**src/rtl/led_status_ctrl_pkg.sv**
```systemverilog
// ---------------------------------------------------------------------------
// led_status_ctrl_pkg
//   Shared definitions for the LED status driver: the 2-bit display mode
//   encodings (also used by the testbench) and small elaboration-time helpers
//   for the page arithmetic.
// ---------------------------------------------------------------------------
package led_status_ctrl_pkg;

   localparam logic [1:0] MODE_STATIC    = 2'd0;
   localparam logic [1:0] MODE_SCROLL    = 2'd1;
   localparam logic [1:0] MODE_HEARTBEAT = 2'd2;
   localparam logic [1:0] MODE_SNAP      = 2'd3;

   // Integer ceiling division, used to count the pages needed to show the
   // whole gp word with D data LEDs.
   function automatic int ceilDiv(input int a, input int b);
      return (a + b - 1) / b;
   endfunction

   // Width of the page index. A single page still needs a 1-bit port.
   function automatic int pageWidth(input int wordLen, input int nLeds);
      int nPages;
      nPages = ceilDiv(wordLen, nLeds - 1);
      return (nPages > 1) ? $clog2(nPages) : 1;
   endfunction

   // Modes in which the page index advances on the page tick.
   function automatic logic isScrolling(input logic [1:0] mode);
      return (mode == MODE_SCROLL) || (mode == MODE_SNAP);
   endfunction

endpackage

```
**src/rtl/led_status_ctrl_tick_div.sv**
```systemverilog
// ---------------------------------------------------------------------------
// tick_div
//   Free-running prescaler producing a one-cycle tick every PERIOD cycles.
//   Ports:
//     clk_i      core clock
//     rst_ni     async active-low reset, counter returns to 0
//     restart_i  synchronous restart: counter reloads 0, tick suppressed
//     tick_o     one-cycle pulse when the counter reaches PERIOD-1
// ---------------------------------------------------------------------------
module tick_div #(
   parameter int PERIOD = 4
) (
   input  logic clk_i,
   input  logic rst_ni,
   input  logic restart_i,
   output logic tick_o
);

   localparam int            CW   = (PERIOD > 1) ? $clog2(PERIOD) : 1;
   localparam logic [CW-1:0] LAST = CW'(PERIOD - 1);

   logic [CW-1:0] count_q;
   logic [CW-1:0] count_d;

   // A restart wins over a tick landing in the same cycle, so the caller
   // never sees a stale tick belonging to the interval it just abandoned.
   always_comb begin
      count_d = count_q + CW'(1);
      if (restart_i || (count_q == LAST)) begin
         count_d = '0;
      end
      tick_o = (count_q == LAST) && !restart_i;
   end

   always_ff @(posedge clk_i or negedge rst_ni) begin
      if (!rst_ni) begin
         count_q <= '0;
      end else begin
         count_q <= count_d;
      end
   end

endmodule

```
**src/rtl/led_status_ctrl.sv**
```systemverilog
// ---------------------------------------------------------------------------
// led_status_ctrl
//   LED status driver between the core debug outputs and the board LEDs.
//   led[0] is a status LED, led[N_LEDS-1:1] show a page of D = N_LEDS-1 bits
//   of gp (live, or a snapshot), with static, scrolling, heartbeat and
//   snapshot modes plus a sticky exit flag that forces snapshot display.
//   Ports:
//     clk_i        core clock
//     rst_ni       async active-low reset
//     exit_i       core test-end flag (level)
//     gp_i         core gp register
//     mode_i       0 STATIC, 1 SCROLL, 2 HEARTBEAT, 3 SNAP
//     led_o        board LEDs, registered, polarity applied
//     page_o       page currently displayed, registered
//     exit_seen_o  sticky exit flag, cleared only by reset
// ---------------------------------------------------------------------------
module led_status_ctrl
   import led_status_ctrl_pkg::*;
#(
   parameter int WORD_LEN        = 32,
   parameter int N_LEDS          = 6,
   parameter int PAGE_CYCLES     = 9000000,
   parameter int BLINK_CYCLES    = 4500000,
   parameter bit DATA_ACTIVE_LOW = 1'b1,
   parameter bit STAT_ACTIVE_LOW = 1'b0
) (
   input  logic                                     clk_i,
   input  logic                                     rst_ni,
   input  logic                                     exit_i,
   input  logic [WORD_LEN-1:0]                      gp_i,
   input  logic [1:0]                               mode_i,
   output logic [N_LEDS-1:0]                        led_o,
   output logic [pageWidth(WORD_LEN, N_LEDS)-1:0]   page_o,
   output logic                                     exit_seen_o
);

   localparam int D      = N_LEDS - 1;
   localparam int NPAGES = ceilDiv(WORD_LEN, D);
   localparam int PW     = pageWidth(WORD_LEN, N_LEDS);
   localparam int EXT_W  = NPAGES * D;

   localparam logic [PW-1:0]     PAGE_LAST = PW'(NPAGES - 1);
   localparam logic [N_LEDS-1:0] POL_MASK  = {{D{DATA_ACTIVE_LOW}}, STAT_ACTIVE_LOW};

   logic [1:0]          mode_q;
   logic [PW-1:0]       page_q,     page_d;
   logic [WORD_LEN-1:0] snapshot_q, snapshot_d;
   logic                exitSeen_q, exitSeen_d;
   logic                hb_q,       hb_d;
   logic [N_LEDS-1:0]   led_q,      led_d;

   logic [1:0]          modeEff;
   logic                exitRise;
   logic                restart;
   logic                pageTick;
   logic                hbTick;
   logic [WORD_LEN-1:0] gpSel;
   logic [EXT_W-1:0]    gpExt;
   logic [D-1:0]        window;
   logic [N_LEDS-1:0]   ledLit;

   // Page prescaler restarts with the page index; heartbeat prescaler never does.
   tick_div #(.PERIOD(PAGE_CYCLES)) uPageDiv (
      .clk_i     (clk_i),
      .rst_ni    (rst_ni),
      .restart_i (restart),
      .tick_o    (pageTick)
   );

   tick_div #(.PERIOD(BLINK_CYCLES)) uHbDiv (
      .clk_i     (clk_i),
      .rst_ni    (rst_ni),
      .restart_i (1'b0),
      .tick_o    (hbTick)
   );

   // Control: the exit level forces SNAP from its first cycle onward. A fresh
   // exit restarts the page even when the core was already in SNAP, and the
   // snapshot freezes once exit has been seen.
   always_comb begin
      exitRise   = exit_i && !exitSeen_q;
      modeEff    = (exitSeen_q || exit_i) ? MODE_SNAP : mode_i;
      restart    = (modeEff != mode_q) || exitRise;
      exitSeen_d = exitSeen_q || exit_i;
      hb_d       = hbTick ? !hb_q : hb_q;

      snapshot_d = snapshot_q;
      if (!exitSeen_q && (exitRise || ((modeEff == MODE_SNAP) && (mode_q != MODE_SNAP)))) begin
         snapshot_d = gp_i;
      end

      page_d = page_q;
      if (restart || !isScrolling(modeEff)) begin
         page_d = '0;
      end else if (pageTick) begin
         page_d = (page_q == PAGE_LAST) ? '0 : page_q + PW'(1);
      end
   end

   // Display: the word is zero-extended to a whole number of pages so bits
   // past WORD_LEN read as unlit. Within a page the lowest bit lands on the
   // top LED. Everything is built from next-state values so the LEDs, page
   // and status update on the same edge as the inputs that caused them.
   always_comb begin
      gpSel  = (modeEff == MODE_SNAP) ? snapshot_d : gp_i;
      gpExt  = EXT_W'(gpSel);
      window = D'(gpExt >> (int'(page_d) * D));

      ledLit = '0;
      for (int i = 0; i < D; i++) begin
         ledLit[1+i] = window[D-1-i];
      end
      if (modeEff == MODE_HEARTBEAT) begin
         ledLit[1] = hb_d;
      end
      ledLit[0] = exitSeen_d || ((modeEff == MODE_HEARTBEAT) && hb_d);

      led_d = ledLit ^ POL_MASK;
   end

   always_ff @(posedge clk_i or negedge rst_ni) begin
      if (!rst_ni) begin
         mode_q     <= MODE_STATIC;
         page_q     <= '0;
         snapshot_q <= '0;
         exitSeen_q <= 1'b0;
         hb_q       <= 1'b0;
         led_q      <= POL_MASK;
      end else begin
         mode_q     <= modeEff;
         page_q     <= page_d;
         snapshot_q <= snapshot_d;
         exitSeen_q <= exitSeen_d;
         hb_q       <= hb_d;
         led_q      <= led_d;
      end
   end

   assign led_o       = led_q;
   assign page_o      = page_q;
   assign exit_seen_o = exitSeen_q;

endmodule

```
**config.mk**
```make
export PLATFORM = asap7
export DESIGN_NAME = led_status_ctrl
export DESIGN_NICKNAME = d
export VERILOG_FILES = /design/src/rtl/led_status_ctrl_pkg.sv /design/src/rtl/led_status_ctrl_tick_div.sv /design/src/rtl/led_status_ctrl.sv
export SDC_FILE = /design/constraint.sdc
export NUM_CORES = 1
export LEC_CHECK = 0
export BUFFER_PORTS_ARGS = -buffer_cell BUFx2_ASAP7_75t_R
export CORE_UTILIZATION = 60
export CORNER = WC
export CTS_CLUSTER_DIAMETER = 30
export CTS_CLUSTER_SIZE = 8
export DETAILED_ROUTE_END_ITERATION = 7
export GPL_ROUTABILITY_DRIVEN = 0
export GPL_TIMING_DRIVEN = 0
export MAX_ROUTING_LAYER = M5
export PLACE_DENSITY = 0.82
export RECOVER_POWER = 50
export SLEW_MARGIN = 10
export SYNTH_ARGS = -nofsm -noshare
export SYNTH_HDL_FRONTEND = slang
export SYNTH_SLANG_ARGS = --single-unit
export TNS_END_PERCENT = 100
```
**constraint.sdc**
```tcl
# times in ps, capacitances in fF
create_clock -name clk_i -period 835 [get_ports clk_i]
set_clock_uncertainty 20 [all_clocks]
set_input_delay 208.75 -clock clk_i [delete_from_list [all_inputs] [get_ports clk_i]]
set_output_delay 208.75 -clock clk_i [all_outputs]
set_load 1 [all_outputs]
```
**asap7_excerpts/config.mk**
```make
# Excerpt of asap7/config.mk
# A value set with ?= is a default, which the design's own settings replace.
export DONT_USE_CELLS          = *x1p*_ASAP7* *xp*_ASAP7*
export DONT_USE_CELLS          += SDF* ICG*
export IO_PLACER_H             ?= M4
export IO_PLACER_V             ?= M5
export MIN_ROUTING_LAYER       ?= M2
export MIN_CLK_ROUTING_LAYER   ?= M4
export MAX_ROUTING_LAYER       ?= M7
```
**asap7_excerpts/tech.lef**
```lef
# Excerpt of asap7/lef/asap7_tech_1x_201209.lef
LAYER M1
  TYPE ROUTING ;
  DIRECTION VERTICAL ;
  PITCH 0.036 ;
  WIDTH 0.018 ;
END M1
LAYER M2
  TYPE ROUTING ;
  DIRECTION HORIZONTAL ;
  WIDTH 0.018 ;
  PITCH 0.045 0.036 ;
END M2
LAYER M3
  TYPE ROUTING ;
  DIRECTION VERTICAL ;
  PITCH 0.036 ;
  WIDTH 0.018 ;
END M3
LAYER M4
  TYPE ROUTING ;
  DIRECTION HORIZONTAL ;
  PITCH 0.048 ;
  WIDTH 0.024 ;
END M4
LAYER M5
  TYPE ROUTING ;
  DIRECTION VERTICAL ;
  PITCH 0.048 ;
  WIDTH 0.024 ;
END M5
LAYER M6
  TYPE ROUTING ;
  DIRECTION HORIZONTAL ;
  PITCH 0.064 ;
  WIDTH 0.032 ;
END M6
LAYER M7
  TYPE ROUTING ;
  DIRECTION VERTICAL ;
  PITCH 0.064 ;
  WIDTH 0.032 ;
  TYPE ROUTING ;
  DIRECTION VERTICAL ;
END M7
# Excerpt of asap7/lef/asap7sc7p5t_28_R_1x_220121a.lef
SITE asap7sc7p5t
  CLASS CORE ;
  SIZE 0.054 BY 0.270 ;
END asap7sc7p5t
```
**asap7_excerpts/setRC.tcl**
```tcl
# Excerpt of asap7/setRC.tcl
# kohm/um and fF/um, for estimates until the routed wires are extracted.
set_layer_rc -layer M2 -resistance 4.62311E-02 -capacitance 1.84542E-01
set_layer_rc -layer M3 -resistance 3.63251E-02 -capacitance 1.53955E-01
set_layer_rc -layer M4 -resistance 2.03083E-02 -capacitance 1.89434E-01
set_layer_rc -layer M5 -resistance 1.93005E-02 -capacitance 1.71593E-01
set_layer_rc -layer M6 -resistance 1.18619E-02 -capacitance 1.76146E-01
set_layer_rc -layer M7 -resistance 1.25311E-02 -capacitance 1.47030E-01
set_wire_rc -signal -resistance 3.23151E-02 -capacitance 1.73323E-01
set_wire_rc -clock -resistance 5.13971E-02 -capacitance 1.44549E-01
```
**asap7_excerpts/cells.lib**
```liberty
/* Parts of the Liberty data used for synthesis and timing (excerpt, values as in the source). It
   holds, for a selection of cell families, the type with the most instances after synthesis of the
   first run. Some cells of the worst setup path after synthesis of the first run are included. Some
   of that path's arcs have their delay table, in full. Where several tables fit an arc's edges, the
   slowest sets its delay; tables that set no delay on this path are left out. Further tables are
   examples, with their first few index points only. All files have the units and conditions of the
   first. Other cells, attributes and tables are omitted. */
/* asap7/lib/NLDM/asap7sc7p5t_OA_RVT_SS_nldm_211120.lib.gz */
library (asap7sc7p5t_OA_RVT_SS_nldm_211120) {
  delay_model : table_lookup;
  capacitive_load_unit (1,ff);
  leakage_power_unit : "1pW";
  time_unit : "1ps";
  voltage_unit : "1V";
  input_threshold_pct_fall : 50;
  input_threshold_pct_rise : 50;
  nom_temperature : 100;
  nom_voltage : 0.63;
  output_threshold_pct_fall : 50;
  output_threshold_pct_rise : 50;
  slew_lower_threshold_pct_fall : 10;
  slew_lower_threshold_pct_rise : 10;
  slew_upper_threshold_pct_fall : 90;
  slew_upper_threshold_pct_rise : 90;
  operating_conditions (PVT_0P63V_100C) {
    process : 1;
    temperature : 100;
    voltage : 0.63;
  }
  lu_table_template (delay_template_7x7_x1) {
    variable_1 : input_net_transition;
    variable_2 : total_output_net_capacitance;
  }
  cell (OA211x2_ASAP7_75t_R) {
    area : 0.11664;
    pin (Y) {
      direction : output;
      function : "(A1 * B * C) + (A2 * B * C)";
      timing () {
        related_pin : "C";
        timing_sense : positive_unate;
        timing_type : combinational;
        when : "(A1 * A2 * B)";
        cell_fall (delay_template_7x7_x1) {
          index_1 ("5, 10, 20, 40, 80, 160, 320");
          index_2 ("1.44, 2.88, 5.76, 11.52, 23.04, 46.08, 92.16");
          values ( \
            "55.3076, 61.622, 71.4805, 87.7391, 116.997, 173.55, 285.534", \
            "56.8892, 63.1709, 73.0247, 89.2667, 118.586, 175.052, 287.016", \
            "60.2558, 66.5479, 76.3532, 92.6877, 122.004, 178.452, 290.452", \
            "67.6786, 73.9354, 83.786, 100.105, 129.462, 185.945, 297.911", \
            "82.7357, 88.9136, 98.7675, 115.105, 144.441, 200.895, 312.886", \
            "109.168, 115.834, 126.065, 142.508, 171.878, 228.248, 340.224", \
            "146.833, 154.321, 165.662, 183.218, 213.314, 269.73, 381.673" \
          );
        }
      }
    }
    pin (A1) {
      direction : input;
      capacitance : 0.452518;
      rise_capacitance : 0.450054;
      fall_capacitance : 0.452518;
    }
    pin (A2) {
      direction : input;
      capacitance : 0.481403;
      rise_capacitance : 0.481403;
      fall_capacitance : 0.480953;
    }
    pin (B) {
      direction : input;
      capacitance : 0.364942;
      rise_capacitance : 0.364942;
      fall_capacitance : 0.359935;
    }
    pin (C) {
      direction : input;
      capacitance : 0.375156;
      rise_capacitance : 0.375156;
      fall_capacitance : 0.368269;
    }
  }
  cell (OA21x2_ASAP7_75t_R) {
    area : 0.10206;
    leakage_power () {
      value : 2495.68;
    }
    pin (Y) {
      direction : output;
      function : "(A1 * B) + (A2 * B)";
    }
    pin (A1) {
      direction : input;
      capacitance : 0.513005;
      rise_capacitance : 0.508331;
      fall_capacitance : 0.513005;
    }
    pin (A2) {
      direction : input;
      capacitance : 0.542924;
      rise_capacitance : 0.542924;
      fall_capacitance : 0.542145;
    }
    pin (B) {
      direction : input;
      capacitance : 0.531608;
      rise_capacitance : 0.531608;
      fall_capacitance : 0.525547;
    }
  }
}
/* asap7/lib/NLDM/asap7sc7p5t_SEQ_RVT_SS_nldm_220123.lib */
library (asap7sc7p5t_SEQ_RVT_SS_nldm_220123) {
  power_lut_template (passive_power_template_7x1) {
    variable_1 : input_transition_time;
  }
  cell (DFFASRHQNx1_ASAP7_75t_R) {
    area : 0.37908;
    leakage_power () {
      value : 4004.39;
    }
    pin (QN) {
      direction : output;
      function : "IQN";
    }
    pin (CLK) {
      direction : input;
      capacitance : 0.433982;
      rise_capacitance : 0.433982;
      fall_capacitance : 0.433396;
      internal_power () {
        when : "(!D * !RESETN * !SETN * !QN)";
        rise_power (passive_power_template_7x1) {
          index_1 ("5, 10, 20");
          values ( \
            "0.212268, 0.210696, 0.208206" \
          );
        }
      }
    }
    pin (D) {
      direction : input;
      capacitance : 0.527811;
      rise_capacitance : 0.527811;
      fall_capacitance : 0.521693;
    }
    pin (RESETN) {
      direction : input;
      capacitance : 0.704025;
      rise_capacitance : 0.704025;
      fall_capacitance : 0.701066;
    }
    pin (SETN) {
      direction : input;
      capacitance : 1.02641;
      rise_capacitance : 1.02641;
      fall_capacitance : 1.0259;
    }
    ff (IQN,IQNN) {
      clear : "!SETN";
      clocked_on : "CLK";
      next_state : "!D";
      preset : "!RESETN";
    }
  }
}
/* asap7/lib/NLDM/asap7sc7p5t_SIMPLE_RVT_SS_nldm_211120.lib.gz */
library (asap7sc7p5t_SIMPLE_RVT_SS_nldm_211120) {
  lu_table_template (delay_template_7x7_x1) {
    variable_1 : input_net_transition;
    variable_2 : total_output_net_capacitance;
  }
  power_lut_template (power_template_7x7_x1) {
    variable_1 : input_transition_time;
    variable_2 : total_output_net_capacitance;
  }
  cell (NAND2x1_ASAP7_75t_R) {
    area : 0.08748;
    leakage_power () {
      value : 1019.9;
    }
    pin (Y) {
      direction : output;
      function : "(!A) + (!B)";
      internal_power () {
        related_pin : "B";
        rise_power (power_template_7x7_x1) {
          index_1 ("5, 10, 20");
          index_2 ("0.72, 1.44, 2.88");
          values ( \
            "0.154834, 0.159677, 0.1632", \
            "0.148475, 0.154539, 0.158739", \
            "0.143537, 0.146808, 0.152931" \
          );
        }
      }
    }
    pin (A) {
      direction : input;
      capacitance : 0.924899;
      rise_capacitance : 0.924899;
      fall_capacitance : 0.89242;
    }
    pin (B) {
      direction : input;
      capacitance : 0.924444;
      rise_capacitance : 0.924352;
      fall_capacitance : 0.924444;
    }
  }
  cell (OR5x1_ASAP7_75t_R) {
    area : 0.11664;
    pin (Y) {
      direction : output;
      function : "(A) + (B) + (C) + (D) + (E)";
      timing () {
        related_pin : "E";
        timing_sense : positive_unate;
        timing_type : combinational;
        cell_fall (delay_template_7x7_x1) {
          index_1 ("5, 10, 20, 40, 80, 160, 320");
          index_2 ("0.72, 1.44, 2.88, 5.76, 11.52, 23.04, 46.08");
          values ( \
            "70.6392, 77.7301, 88.9244, 106.953, 137.914, 195.008, 306.718", \
            "71.802, 78.8959, 90.0949, 108.141, 139.049, 196.184, 307.888", \
            "73.7134, 80.7947, 91.9709, 110.042, 140.961, 198.074, 309.776", \
            "76.7967, 83.8743, 95.0801, 113.129, 144.065, 201.161, 312.884", \
            "81.9727, 89.0235, 100.183, 118.266, 149.24, 206.321, 318.036", \
            "88.1221, 95.5176, 107.078, 125.597, 156.849, 214.146, 325.878", \
            "95.083, 102.879, 114.881, 134.086, 166.15, 224.027, 336.241" \
          );
        }
      }
    }
    pin (A) {
      direction : input;
      capacitance : 0.483058;
      rise_capacitance : 0.483058;
      fall_capacitance : 0.480976;
    }
    pin (B) {
      direction : input;
      capacitance : 0.434739;
      rise_capacitance : 0.428503;
      fall_capacitance : 0.434739;
    }
    pin (C) {
      direction : input;
      capacitance : 0.433194;
      rise_capacitance : 0.425076;
      fall_capacitance : 0.433194;
    }
    pin (D) {
      direction : input;
      capacitance : 0.434474;
      rise_capacitance : 0.424912;
      fall_capacitance : 0.434474;
    }
    pin (E) {
      direction : input;
      capacitance : 0.47167;
      rise_capacitance : 0.461119;
      fall_capacitance : 0.47167;
    }
  }
  cell (XNOR2x2_ASAP7_75t_R) {
    area : 0.16038;
    pin (Y) {
      direction : output;
      function : "(A * B) + (!A * !B)";
      timing () {
        related_pin : "A";
        timing_sense : negative_unate;
        timing_type : combinational;
        when : "!B";
        cell_fall (delay_template_7x7_x1) {
          index_1 ("5, 10, 20, 40, 80, 160, 320");
          index_2 ("1.44, 2.88, 5.76, 11.52, 23.04, 46.08, 92.16");
          values ( \
            "50.7673, 56.3379, 65.3392, 80.7869, 109.402, 165.441, 277.077", \
            "52.5217, 58.1019, 67.1152, 82.5435, 111.156, 167.175, 278.821", \
            "55.9613, 61.532, 70.52, 85.9452, 114.58, 170.627, 282.257", \
            "62.1239, 67.681, 76.6786, 92.1107, 120.769, 176.804, 288.444", \
            "70.9354, 76.5282, 85.5282, 100.951, 129.561, 185.586, 297.196", \
            "83.8612, 89.4026, 98.4174, 113.812, 142.421, 198.468, 310.076", \
            "102.893, 108.437, 117.478, 132.947, 161.579, 217.725, 329.188" \
          );
        }
      }
    }
    pin (A) {
      direction : input;
      capacitance : 0.902191;
      rise_capacitance : 0.901377;
      fall_capacitance : 0.902191;
    }
    pin (B) {
      direction : input;
      capacitance : 0.858791;
      rise_capacitance : 0.858791;
      fall_capacitance : 0.773648;
    }
  }
}
```
# [After elaboration in Yosys (flattened, before gate mapping)]
# Cells that the tools add are included.
[op_classes] n_mux=10 addsub=3 n_eq_ne=8 bitwise_logic=1 n_reduce_logical=16 mul=1 shift=1
[op_table] cell="2-to-1 mux 32 bit" count=2
[op_table] cell="right shift 32 x 6 -> 5 bit" count=1
[op_table] cell="adder 24 x 1 -> 24 bit, second input constant" count=1
[op_table] cell="== test 24 bit, second input constant" count=1
[op_table] cell="2-to-1 mux 24 bit" count=1
[op_table] cell="adder 23 x 1 -> 23 bit, second input constant" count=1
[op_table] cell="== test 23 bit, second input constant" count=1
[op_table] cell="2-to-1 mux 23 bit" count=1
[op_table] cell="2-to-1 mux 3 bit" count=3
[op_table] cell="logical OR 1 bit" count=7
[op_table] cell="multiplier 3 x 3 -> 6 bit, second input constant" count=1
[op_table] cell="logical AND 1 bit" count=5
[op_table] cell="inverter 5 bit" count=1
[op_table] cell="== test 2 bit, second input constant" count=2
[op_table] cell="zero test 1 bit" count=4
[op_table] cell="adder 3 x 1 -> 3 bit, second input constant" count=1
[op_table] cell="== test 3 bit, second input constant" count=1
[op_table] cell="== test 2 x 1 -> 1 bit, second input constant" count=1
[op_table] cell="2-to-1 mux 1 bit" count=2
[op_table] cell="2-to-1 mux 2 bit" count=1
[op_table] cell="inequality test 2 bit" count=1
[op_table] cell="inequality test 2 bit, second input constant" count=1
[totals] in_bits=37 output_inout_bits=10 wordCells=48 regBits=92

# [Depth between registers and ports, before layout]
# Gate-level depths: netlist of the first run.
[logic_depth] ltp_word=12 depth_mapped=12 ltp_nobuf=10

# [Hierarchy]
# Synthesis of the first run repeated with hierarchy kept, for this count alone.
[unflattened] cells_unflattened=514 area_unflattened_um2=75.379
[by_module_without_submodules] module="led_status_ctrl" n_inst=1 cells_per_inst=291 area_per_inst_um2=40.387 seq_area_each_um2=17.059
[by_module_without_submodules] module="tick_div at uPageDiv" n_inst=1 cells_per_inst=115 area_per_inst_um2=17.919 seq_area_each_um2=9.098
[by_module_without_submodules] module="tick_div at uHbDiv" n_inst=1 cells_per_inst=108 area_per_inst_um2=17.073 seq_area_each_um2=8.719

# [Least setup slack after synthesis of the first run]
# Ideal clock, no wire load.
[synth_path] path_kind="input -> register" start="in mode_i[1]" end="reg led_q[2], in the netlist led_o[2]" stages=11 path_buffers=2 t_required_ps=803.8 arrival_ps=772.1 setup_slack_ps=31.8 setup_time_ps=11.2 path_cell_list="XNOR2x2 > OR5x1 > NAND3x1 > AND3x1 > OAI21x1 > INVx1 > BUFx3 > AOI211x1 > OR4x1 > OA211x2 > BUFx2"
[synth_between] elab_chain_len=10 word_cells_on_any_way=20 classes_between="mul (1); eq/ne (3); shift (1); mux (5); bitwise (1); reduce/logical (9)"
[synth_rtl] element="start, declared" line="led_status_ctrl.sv:31" source="input logic [1:0] mode_i,"
[synth_rtl] element="2-to-1 mux 2 bit *" line="led_status_ctrl.sv:82" source="modeEff = (exitSeen_q || exit_i) ? MODE_SNAP : mode_i;"
[synth_rtl] element="inequality test 2 bit" line="led_status_ctrl.sv:83" source="restart = (modeEff != mode_q) || exitRise;"
[synth_rtl] element="logical OR 1 bit" line="led_status_ctrl.sv:83"
[synth_rtl] element="zero test 1 bit" line="led_status_ctrl_tick_div.sv:32" source="tick_o = (count_q == LAST) && !restart_i;"
[synth_rtl] element="logical AND 1 bit" line="led_status_ctrl_tick_div.sv:32"
[synth_rtl] element="2-to-1 mux 3 bit" line="led_status_ctrl.sv:95" source="end else if (pageTick) begin"
[synth_rtl] element="2-to-1 mux 3 bit *" line="led_status_ctrl.sv:93" source="if (restart || !isScrolling(modeEff)) begin"
[synth_rtl] element="net page_d[0]" line="led_status_ctrl.sv:46" source="logic [PW-1:0] page_q, page_d;"
[synth_rtl] element="multiplier 3 x 3 -> 6 bit *" line="led_status_ctrl.sv:107" source="window = D'(gpExt >> (int'(page_d) * D));"
[synth_rtl] element="right shift 32 x 6 -> 5 bit *" line="led_status_ctrl.sv:107"
[synth_rtl] element="inverter 5 bit (no source line) *"
[synth_rtl] element="net led_d[2]" line="led_status_ctrl.sv:50" source="logic [N_LEDS-1:0] led_q, led_d;"
[synth_rtl] element="end signal, assigned" line="led_status_ctrl.sv:135" source="led_q <= led_d;"
[synth_rtl] element="end, declared" line="led_status_ctrl.sv:50"
# The timed path passes the listed nets; every way through them passes the cells marked *.

# [Worst setup path in the final report of the first run]
[layout_path] start="in mode_i[1]" end="reg led_q[3], in the netlist led_o[3]"
# The elaborated chain is that of the path after synthesis.

# [The excerpt's cells in the synthesized netlist of the first run]
[synth_cell_usage] cell_type="DFFASRHQNx1" count=92 total_area_um2=34.875
[synth_cell_usage] cell_type="NAND2x1" count=57 total_area_um2=4.986
[synth_cell_usage] cell_type="OA21x2" count=37 total_area_um2=3.776
[synth_cell_usage] cell_type="OA211x2" count=12 total_area_um2=1.400
[synth_cell_usage] cell_type="XNOR2x2" count=11 total_area_um2=1.764
[synth_cell_usage] cell_type="OR5x1" count=4 total_area_um2=0.467
[synth_cell_usage] cell_type="types not in the excerpt (27)" count=268 total_area_um2=26.025
[synth_cell_usage] cell_type="all cells" count=481 total_area_um2=73.294

# [Slew, load and delay along the worst setup path after synthesis of the first run]
# Ideal clock, no wire load.
[synth_launch] path_kind="input -> register" port_arrival_ps=208.8
[synth_path_arcs] cell_type="XNOR2x2" pins="A -> Y" edge_in_out="rise -> fall" input_transition_ps=0.0 output_load_fF=0.47 cell_delay_ps=45.3
[synth_path_arcs] cell_type="OR5x1" pins="E -> Y" edge_in_out="fall -> fall" input_transition_ps=14.5 output_load_fF=1.57 cell_delay_ps=80.7
[synth_path_arcs] cell_type="NAND3x1" pins="C -> Y" edge_in_out="fall -> rise" input_transition_ps=35.7 output_load_fF=6.21 cell_delay_ps=67.6
[synth_path_arcs] cell_type="AND3x1" pins="A -> Y" edge_in_out="rise -> rise" input_transition_ps=108.2 output_load_fF=4.24 cell_delay_ps=81.5
[synth_path_arcs] cell_type="OAI21x1" pins="A2 -> Y" edge_in_out="rise -> fall" input_transition_ps=69.6 output_load_fF=5.48 cell_delay_ps=48.7
[synth_path_arcs] cell_type="INVx1" pins="A -> Y" edge_in_out="fall -> rise" input_transition_ps=66.8 output_load_fF=1.14 cell_delay_ps=29.5
[synth_path_arcs] cell_type="BUFx3" pins="A -> Y" edge_in_out="rise -> rise" input_transition_ps=35.3 output_load_fF=6.72 cell_delay_ps=44.8
[synth_path_arcs] cell_type="AOI211x1" pins="B -> Y" edge_in_out="rise -> fall" input_transition_ps=38.1 output_load_fF=0.52 cell_delay_ps=20.8
[synth_path_arcs] cell_type="OR4x1" pins="D -> Y" edge_in_out="fall -> fall" input_transition_ps=33.5 output_load_fF=0.37 cell_delay_ps=58.8
[synth_path_arcs] cell_type="OA211x2" pins="C -> Y" edge_in_out="fall -> fall" input_transition_ps=18.7 output_load_fF=0.51 cell_delay_ps=55.7
[synth_path_arcs] cell_type="BUFx2" pins="A -> Y" edge_in_out="fall -> fall" input_transition_ps=19.7 output_load_fF=0.52 cell_delay_ps=29.9
[synth_capture] arrival_ps=772.1 t_required_ps=803.8 setup_slack_ps=31.8

==> flow_metrics.tcl, run 1 <==
set metrics [dict create \
    die_h_um 13.1 \
    p_int_uw 135 \
    initial_utilization_pct 61.6 \
    power_density_nw_per_um2 2240 \
    pwr-share-comb_pct 17.8 \
    yosysSeqAreaShare_pct 47.6 \
    wl_m2_um 476 \
    path_buf_inv 4 \
    cts_root_buf "BUFx4" \
    wl_um 1300 \
    fin_nets 669 \
    portBuffers 46 \
    grt_max_degree 39 \
    rows 40 \
    synthToLayoutAreaGrowth_pct 16.3 \
    layout_common_cells "DFFASRHQNx1, TIEHIx1, BUFx2" \
    p_leak_uw 0.843 \
    tightest_slew_ps 268 \
    postCtsHoldBufs 0 \
    grt_pass1_wl_um 2140 \
    hold_viol_final 0 \
    insertion_delay_ps 95 \
    ios 47 \
    rsz0062_at_grt "false" \
    synthFlopType "DFFASRHQNx1" \
    crit_required_ps 905 \
    postSynthAreaPerCell_um2 0.152 \
    period_share_pct 98.1 \
    die_w_um 13.1 \
    synthesis.area_um2 73.3 \
    grt.total_usage_pct 12.7 \
    num_vias 4972 \
    grt_pass1_vias 4736 \
    wl_m3_um 692 \
    status "completed" \
    via_per_inst 6.93 \
    cts_tree "done" \
    synthCells 481 \
    slowest_stage "AND3x1" \
    drive_above_1_share_pct 34.2 \
    yosys-top-cells-area "DFFASRHQNx1, NAND2x1, OA21x2" \
    critPathMostFrequentCell "BUFx2" \
    h-tree-depth 3 \
    crit_fanout 10 \
    async_flop_share_pct 100 \
    ys_warn_count 1 \
    wl_per_cell_um 1.81 \
    diodes 0 \
    cts_buffers 9 \
    final-max-slew-violation-count 0 \
    synth_compound_area_share_pct 18.2 \
    vdd_ir_drop_max_mv 1.41 \
    yosysTopAreaCellShare_pct 47.6 \
    cts_buffer_depth 2 \
    dpl_cell_area_um2 83.6 \
    clk_pin_slew_ps 38 \
    synthSimpleGateAreaFrac_pct 24.7 \
    cts_setup_buffers 0 \
    fmax_ghz 1.22 \
    setup_violations 0 \
    pwr-share-clk_pct 35.9 \
    power_switching_share_pct 28.9 \
    coreArea_um2 119 \
    synth-xor-area-share_pct 5.03 \
    critical-path-max-stage-delay_ps 95 \
    timing.hold.ws_ps 77.8 \
    end_kind "flip-flop" \
    finalCriticalPeriod_ps 819 \
    cp-start-kind "input pin" \
    yosysTopAreaCell "DFFASRHQNx1" \
    seq_power_share_pct 46.2 \
    overflow 0 \
    power.switching_uw 55.2 \
    synth_comb_area_leader "simple AND/OR/NAND/NOR gates" \
    crit_type "in2reg" \
    antenna_left 0 \
    crit_chain "BUFx2 -> XNOR2x2 -> OR5x1 -> NAND3x1 -> AND3x1 -> OAI21x1 -> INVx1 -> BUFx3 -> AOI211x1 -> OR4x1 -> OA211x2 -> BUFx2" \
    crit_arrival_ps 889 \
    synth_cell_type_count 33 \
    synthAdderAreaFrac_pct 0 \
    hp-class "reg2reg" \
    dieArea_um2 170 \
    drtPass1Iterations 2 \
    route.m4.wl_um 96 \
    drc 0 \
    maxCapViolCount 0 \
    hpwl_um 969 \
    synth-seq-cells 92 \
    max_slew_margin_pct 16.1 \
    cts_sinks 92 \
    drt_iter0_drc 86 \
    final_area_um2 85.2 \
    cts_resized 0 \
    cpLargestDelayFamily "simple AND/OR/NAND/NOR gates" \
]
per-stage QoR:
stage	power [µW]	util [%]	setup TNS [ps]	setup slack (ps)	cells
CTS	192	72.0	0	14.5	716
detailed placement	125	70.3	-308	-76.7	700
global route	197	71.7	0	0.0381	717
finish	191	71.7	0	15.8	717
floorplan	115	-	0	31.8	572
global placement	123	69.7	-292	-73.2	698
synthesized netlist by cell type, types with 8 or more instances:
master,number
AND2x2,29
AND3x1,26
AND4x1,8
AO21x1,20
AOI211x1,11
BUFx2,25
DFFASRHQNx1,92
INVx1,29
NAND2x1,57
NOR2x1,16
OA211x2,12
OA21x2,37
OAI21x1,19
OR2x2,13
OR3x1,26
OR4x1,9
XNOR2x2,11
XOR2x2,12
metal layers:
metal / track usage (%) / share of wire (%)
M4: 2.45 / 7.4
M2: 21.9 / 37
M6: - / 0
M3: 20.6 / 53
M5: 2.75 / 2.8
M7: - / 0
cell families (layout without fill, tap and decap cells):
group           Yosys count  count (layout)
other cells               1              92
simple gates            198             198
xor+xnor                 23              23
compound gates          112             112
buf+inv                  55             120
flops                    92              92
worst register-to-register path, stage delays in order (launching register included):
cell         delay (ps)
DFFASRHQNx1         120
OR5x2               109
OR5x2               105
OR5x2               101
OR3x1                66
OR3x1                65
OR3x1                67
OR3x1                72
OAI21x1              24
AND3x2               45
power groups by stage:
| stage | sequential (µW) | clock (µW) | combinational, µW |
|---|---|---|---|
| after CTS | 88.4 | 69.1 | 34.4 |
| after detailed placement | 90.6 | 0 | 34.1 |
| after global routing | 88.8 | 72.1 | 35.8 |
| after global placement | 90.5 | 0 | 32.9 |
| final | 88.4 | 68.7 | 34.1 |
| after floorplan | 89.7 | 0 | 25.3 |
state kept, by name, indices dropped and copies added (netlist names):
register	flops
snapshot_q	32
uPageDiv.count_q	24
uHbDiv.count_q	23
led_o	6
page_o	3
mode_q	2
exit_seen_o	1
hb_q	1
final timing paths:
kind,cells past startpoint,from,end,slack (ps)
hold / removal,0,uHbDiv.count_q[0]$_DFF_PN0_,uHbDiv.count_q[0]$_DFF_PN0_,78
max in group asynchronous,2,rst_ni,led_o[5]$_DFF_PN1_,396
setup reg to reg,9,uPageDiv.count_q[1]$_DFF_PN0_,uPageDiv.count_q[23]$_DFF_PN0_,18
hold reg to reg,0,uHbDiv.count_q[0]$_DFF_PN0_,uHbDiv.count_q[0]$_DFF_PN0_,78
setup / recovery,12,mode_i[1],led_o[3]$_DFF_PN1_,16
min in group asynchronous,1,rst_ni,uPageDiv.count_q[10]$_DFF_PN0_,119
final cells by class:
type	count	area, µm²
buffer	26	1.91
clock inverter	1	0.0875
sequential	92	34.9
inverter	29	1.27
multi-input combinational	333	35.2
tap	80	2.33
fill	587	33.7
tie	92	4.02
timing repair buffer	49	3.57
clock buffer	15	1.98
Note: power is estimated with default switching activity, not from simulation.
==> run 2: changes to the inputs <==
--- a/config.mk
+++ b/config.mk
@@ -6,9 +6,9 @@
 export NUM_CORES = 1
 export LEC_CHECK = 0
 export BUFFER_PORTS_ARGS = -buffer_cell BUFx2_ASAP7_75t_R
+export CORE_ASPECT_RATIO = 1.4
 export CORE_UTILIZATION = 60
 export CORNER = WC
-export CTS_CLUSTER_DIAMETER = 30
 export CTS_CLUSTER_SIZE = 8
 export DETAILED_ROUTE_END_ITERATION = 7
 export GPL_ROUTABILITY_DRIVEN = 0
==> run 2 against run 1 <==
- final cell count grew 2.4%
- flip-flop and latch count stayed put
- worst hold slack worse by 0.94 ps
- first-iteration DRC count rose by 44%
- clock power fell by 26%
- non-clock buffer count rose by 3
==> flow_metrics.tcl, run 2 (same netlist as run 1, synthesis figures left out) <==
set metrics [dict create \
    tightest_slew_ps 255 \
    postCtsHoldBufs 0 \
    grt_pass1_vias 4801 \
    synthToLayoutAreaGrowth_pct 16.2 \
    hp-class "reg2reg" \
    final_area_um2 85.2 \
    cts_root_buf "BUFx4" \
    h-tree-depth 3 \
    grt_max_degree 38 \
    r2r_cells 9 \
    final-max-slew-violation-count 0 \
    drtPass1Iterations 4 \
    crit_type "in2reg" \
    max_slew_margin_pct 20.4 \
    grt_pass1_wl_um 2190 \
    setup_violations 0 \
    insertion_delay_ps 94 \
    crit_chain "BUFx2 -> XNOR2x2 -> OR5x1 -> NAND3x1 -> AND3x1 -> OAI21x1 -> INVx1 -> BUFx3 -> AOI211x1 -> OR4x1 -> OA211x2 -> BUFx2" \
    min_path_cells 0 \
    regArea_um2 34.9 \
    finalCriticalPeriod_ps 822 \
    rsz0062_at_grt "false" \
    vdd_ir_drop_max_mv 0.778 \
    multiInputGateArea_um2 35.2 \
    post-place-cells 716 \
    worstSetupPathDepth 12 \
    critPathMostFrequentCell "BUFx2" \
    reg2reg_from "uPageDiv.count_q[2]$_DFF_PN0_" \
    dpl_cell_area_um2 84.1 \
    cpLargestDelayFamily "simple AND/OR/NAND/NOR gates" \
    initial_utilization_pct 60.9 \
    hpwl_um 1010 \
    die_h_um 15.1 \
    antenna_left 0 \
    power_density_nw_per_um2 2050 \
    p_total_uw 175 \
    hp-start "uHbDiv.count_q[0]$_DFF_PN0_" \
    status "completed" \
    cts_buffer_depth 2 \
    cts_buffers 9 \
    ios 47 \
    startpoint "mode_i[1]" \
    period_share_pct 98.4 \
    clk_pin_slew_ps 38 \
    fmax_ghz 1.22 \
    coreArea_um2 120 \
    p_leak_uw 0.829 \
    fin_nets 672 \
    path_buf_inv 4 \
    crit_arrival_ps 889 \
    drc 0 \
    die_w_um 11.3 \
    cts_setup_buffers 0 \
    cts_resized 0 \
    maxCapViolCount 0 \
    grt.total_usage_pct 12.9 \
    hold_viol_final 0 \
    cp-start-kind "input pin" \
    dieArea_um2 171 \
    cts_sinks 92 \
    n_fill_cell 613 \
    drive_above_1_share_pct 34.3 \
    portBuffers 46 \
    largest_reg_flops 32 \
    crit_fanout 10 \
    slowest_stage "AND3x1" \
    rows 48 \
    diodes 0 \
    overflow 0 \
    timing.hold.ws_ps 76.9 \
    end_kind "flip-flop" \
    critical-path-max-stage-delay_ps 94 \
    crit_required_ps 903 \
    top_register "snapshot_q" \
    reg_top3 "snapshot_q: 32 flops, uPageDiv.count_q: 24 flops, uHbDiv.count_q: 23 flops" \
    wl_per_cell_um 1.79 \
    cts_tree "done" \
    drt_iter0_drc 124 \
    layout_common_cells "DFFASRHQNx1, TIEHIx1, BUFx2" \
    num_vias 4919 \
    wl_um 1320 \
    fin_cells 734 \
    via_per_inst 6.70 \
]
-- run 2: final timing paths --
check	end	slack, ps
setup / recovery	led_o[2]$_DFF_PN1_	13
hold / removal	uHbDiv.count_q[0]$_DFF_PN0_	77
setup reg to reg	uPageDiv.count_q[23]$_DFF_PN0_	19
hold reg to reg	uHbDiv.count_q[0]$_DFF_PN0_	77
max in group asynchronous	led_o[4]$_DFF_PN1_	264
min in group asynchronous	uPageDiv.count_q[9]$_DFF_PN0_	124
-- run 2: power breakdown --
group          switching [µW]  internal [µW]
clock network            31.6           18.8
logic                    16.4           18.8
registers                6.06           82.0
total                    54.1            120
-- run 2: metrics by stage --
step / setup WS, ps / TNS [ps] / util (%)
after floorplan: 31.8 / 0 / -
after global placement: -74.1 / -293 / 69.3
after detailed placement: -77.8 / -316 / 69.9
after CTS: 6.32 / 0 / 71.0
after global routing: 1.56 / 0 / 70.7
final: 13.1 / 0 / 70.7
-- run 2: cell type report --
cell class | count | area share [%]
multi-input cells | 333 | 41.3
flip-flops and latches | 92 | 41.0
tie cells | 92 | 4.73
repair buffers | 52 | 4.45
well taps | 96 | 3.29
plain buffers | 26 | 2.24
inverters | 29 | 1.49
clock buffers | 12 | 1.34
clock inverters | 2 | 0.188
-- run 2: metal layers --
| layer | vias up | wire, µm | global-route usage, % |
|---|---|---|---|
| M7 | - | 0 | - |
| M6 | 0 | 0 | - |
| M5 | 0 | 39 | 2.71 |
| M4 | 35 | 86 | 2.25 |
| M3 | 248 | 743 | 21.9 |
| M2 | 2766 | 446 | 20.9 |
| M1 | 1870 | - | - |
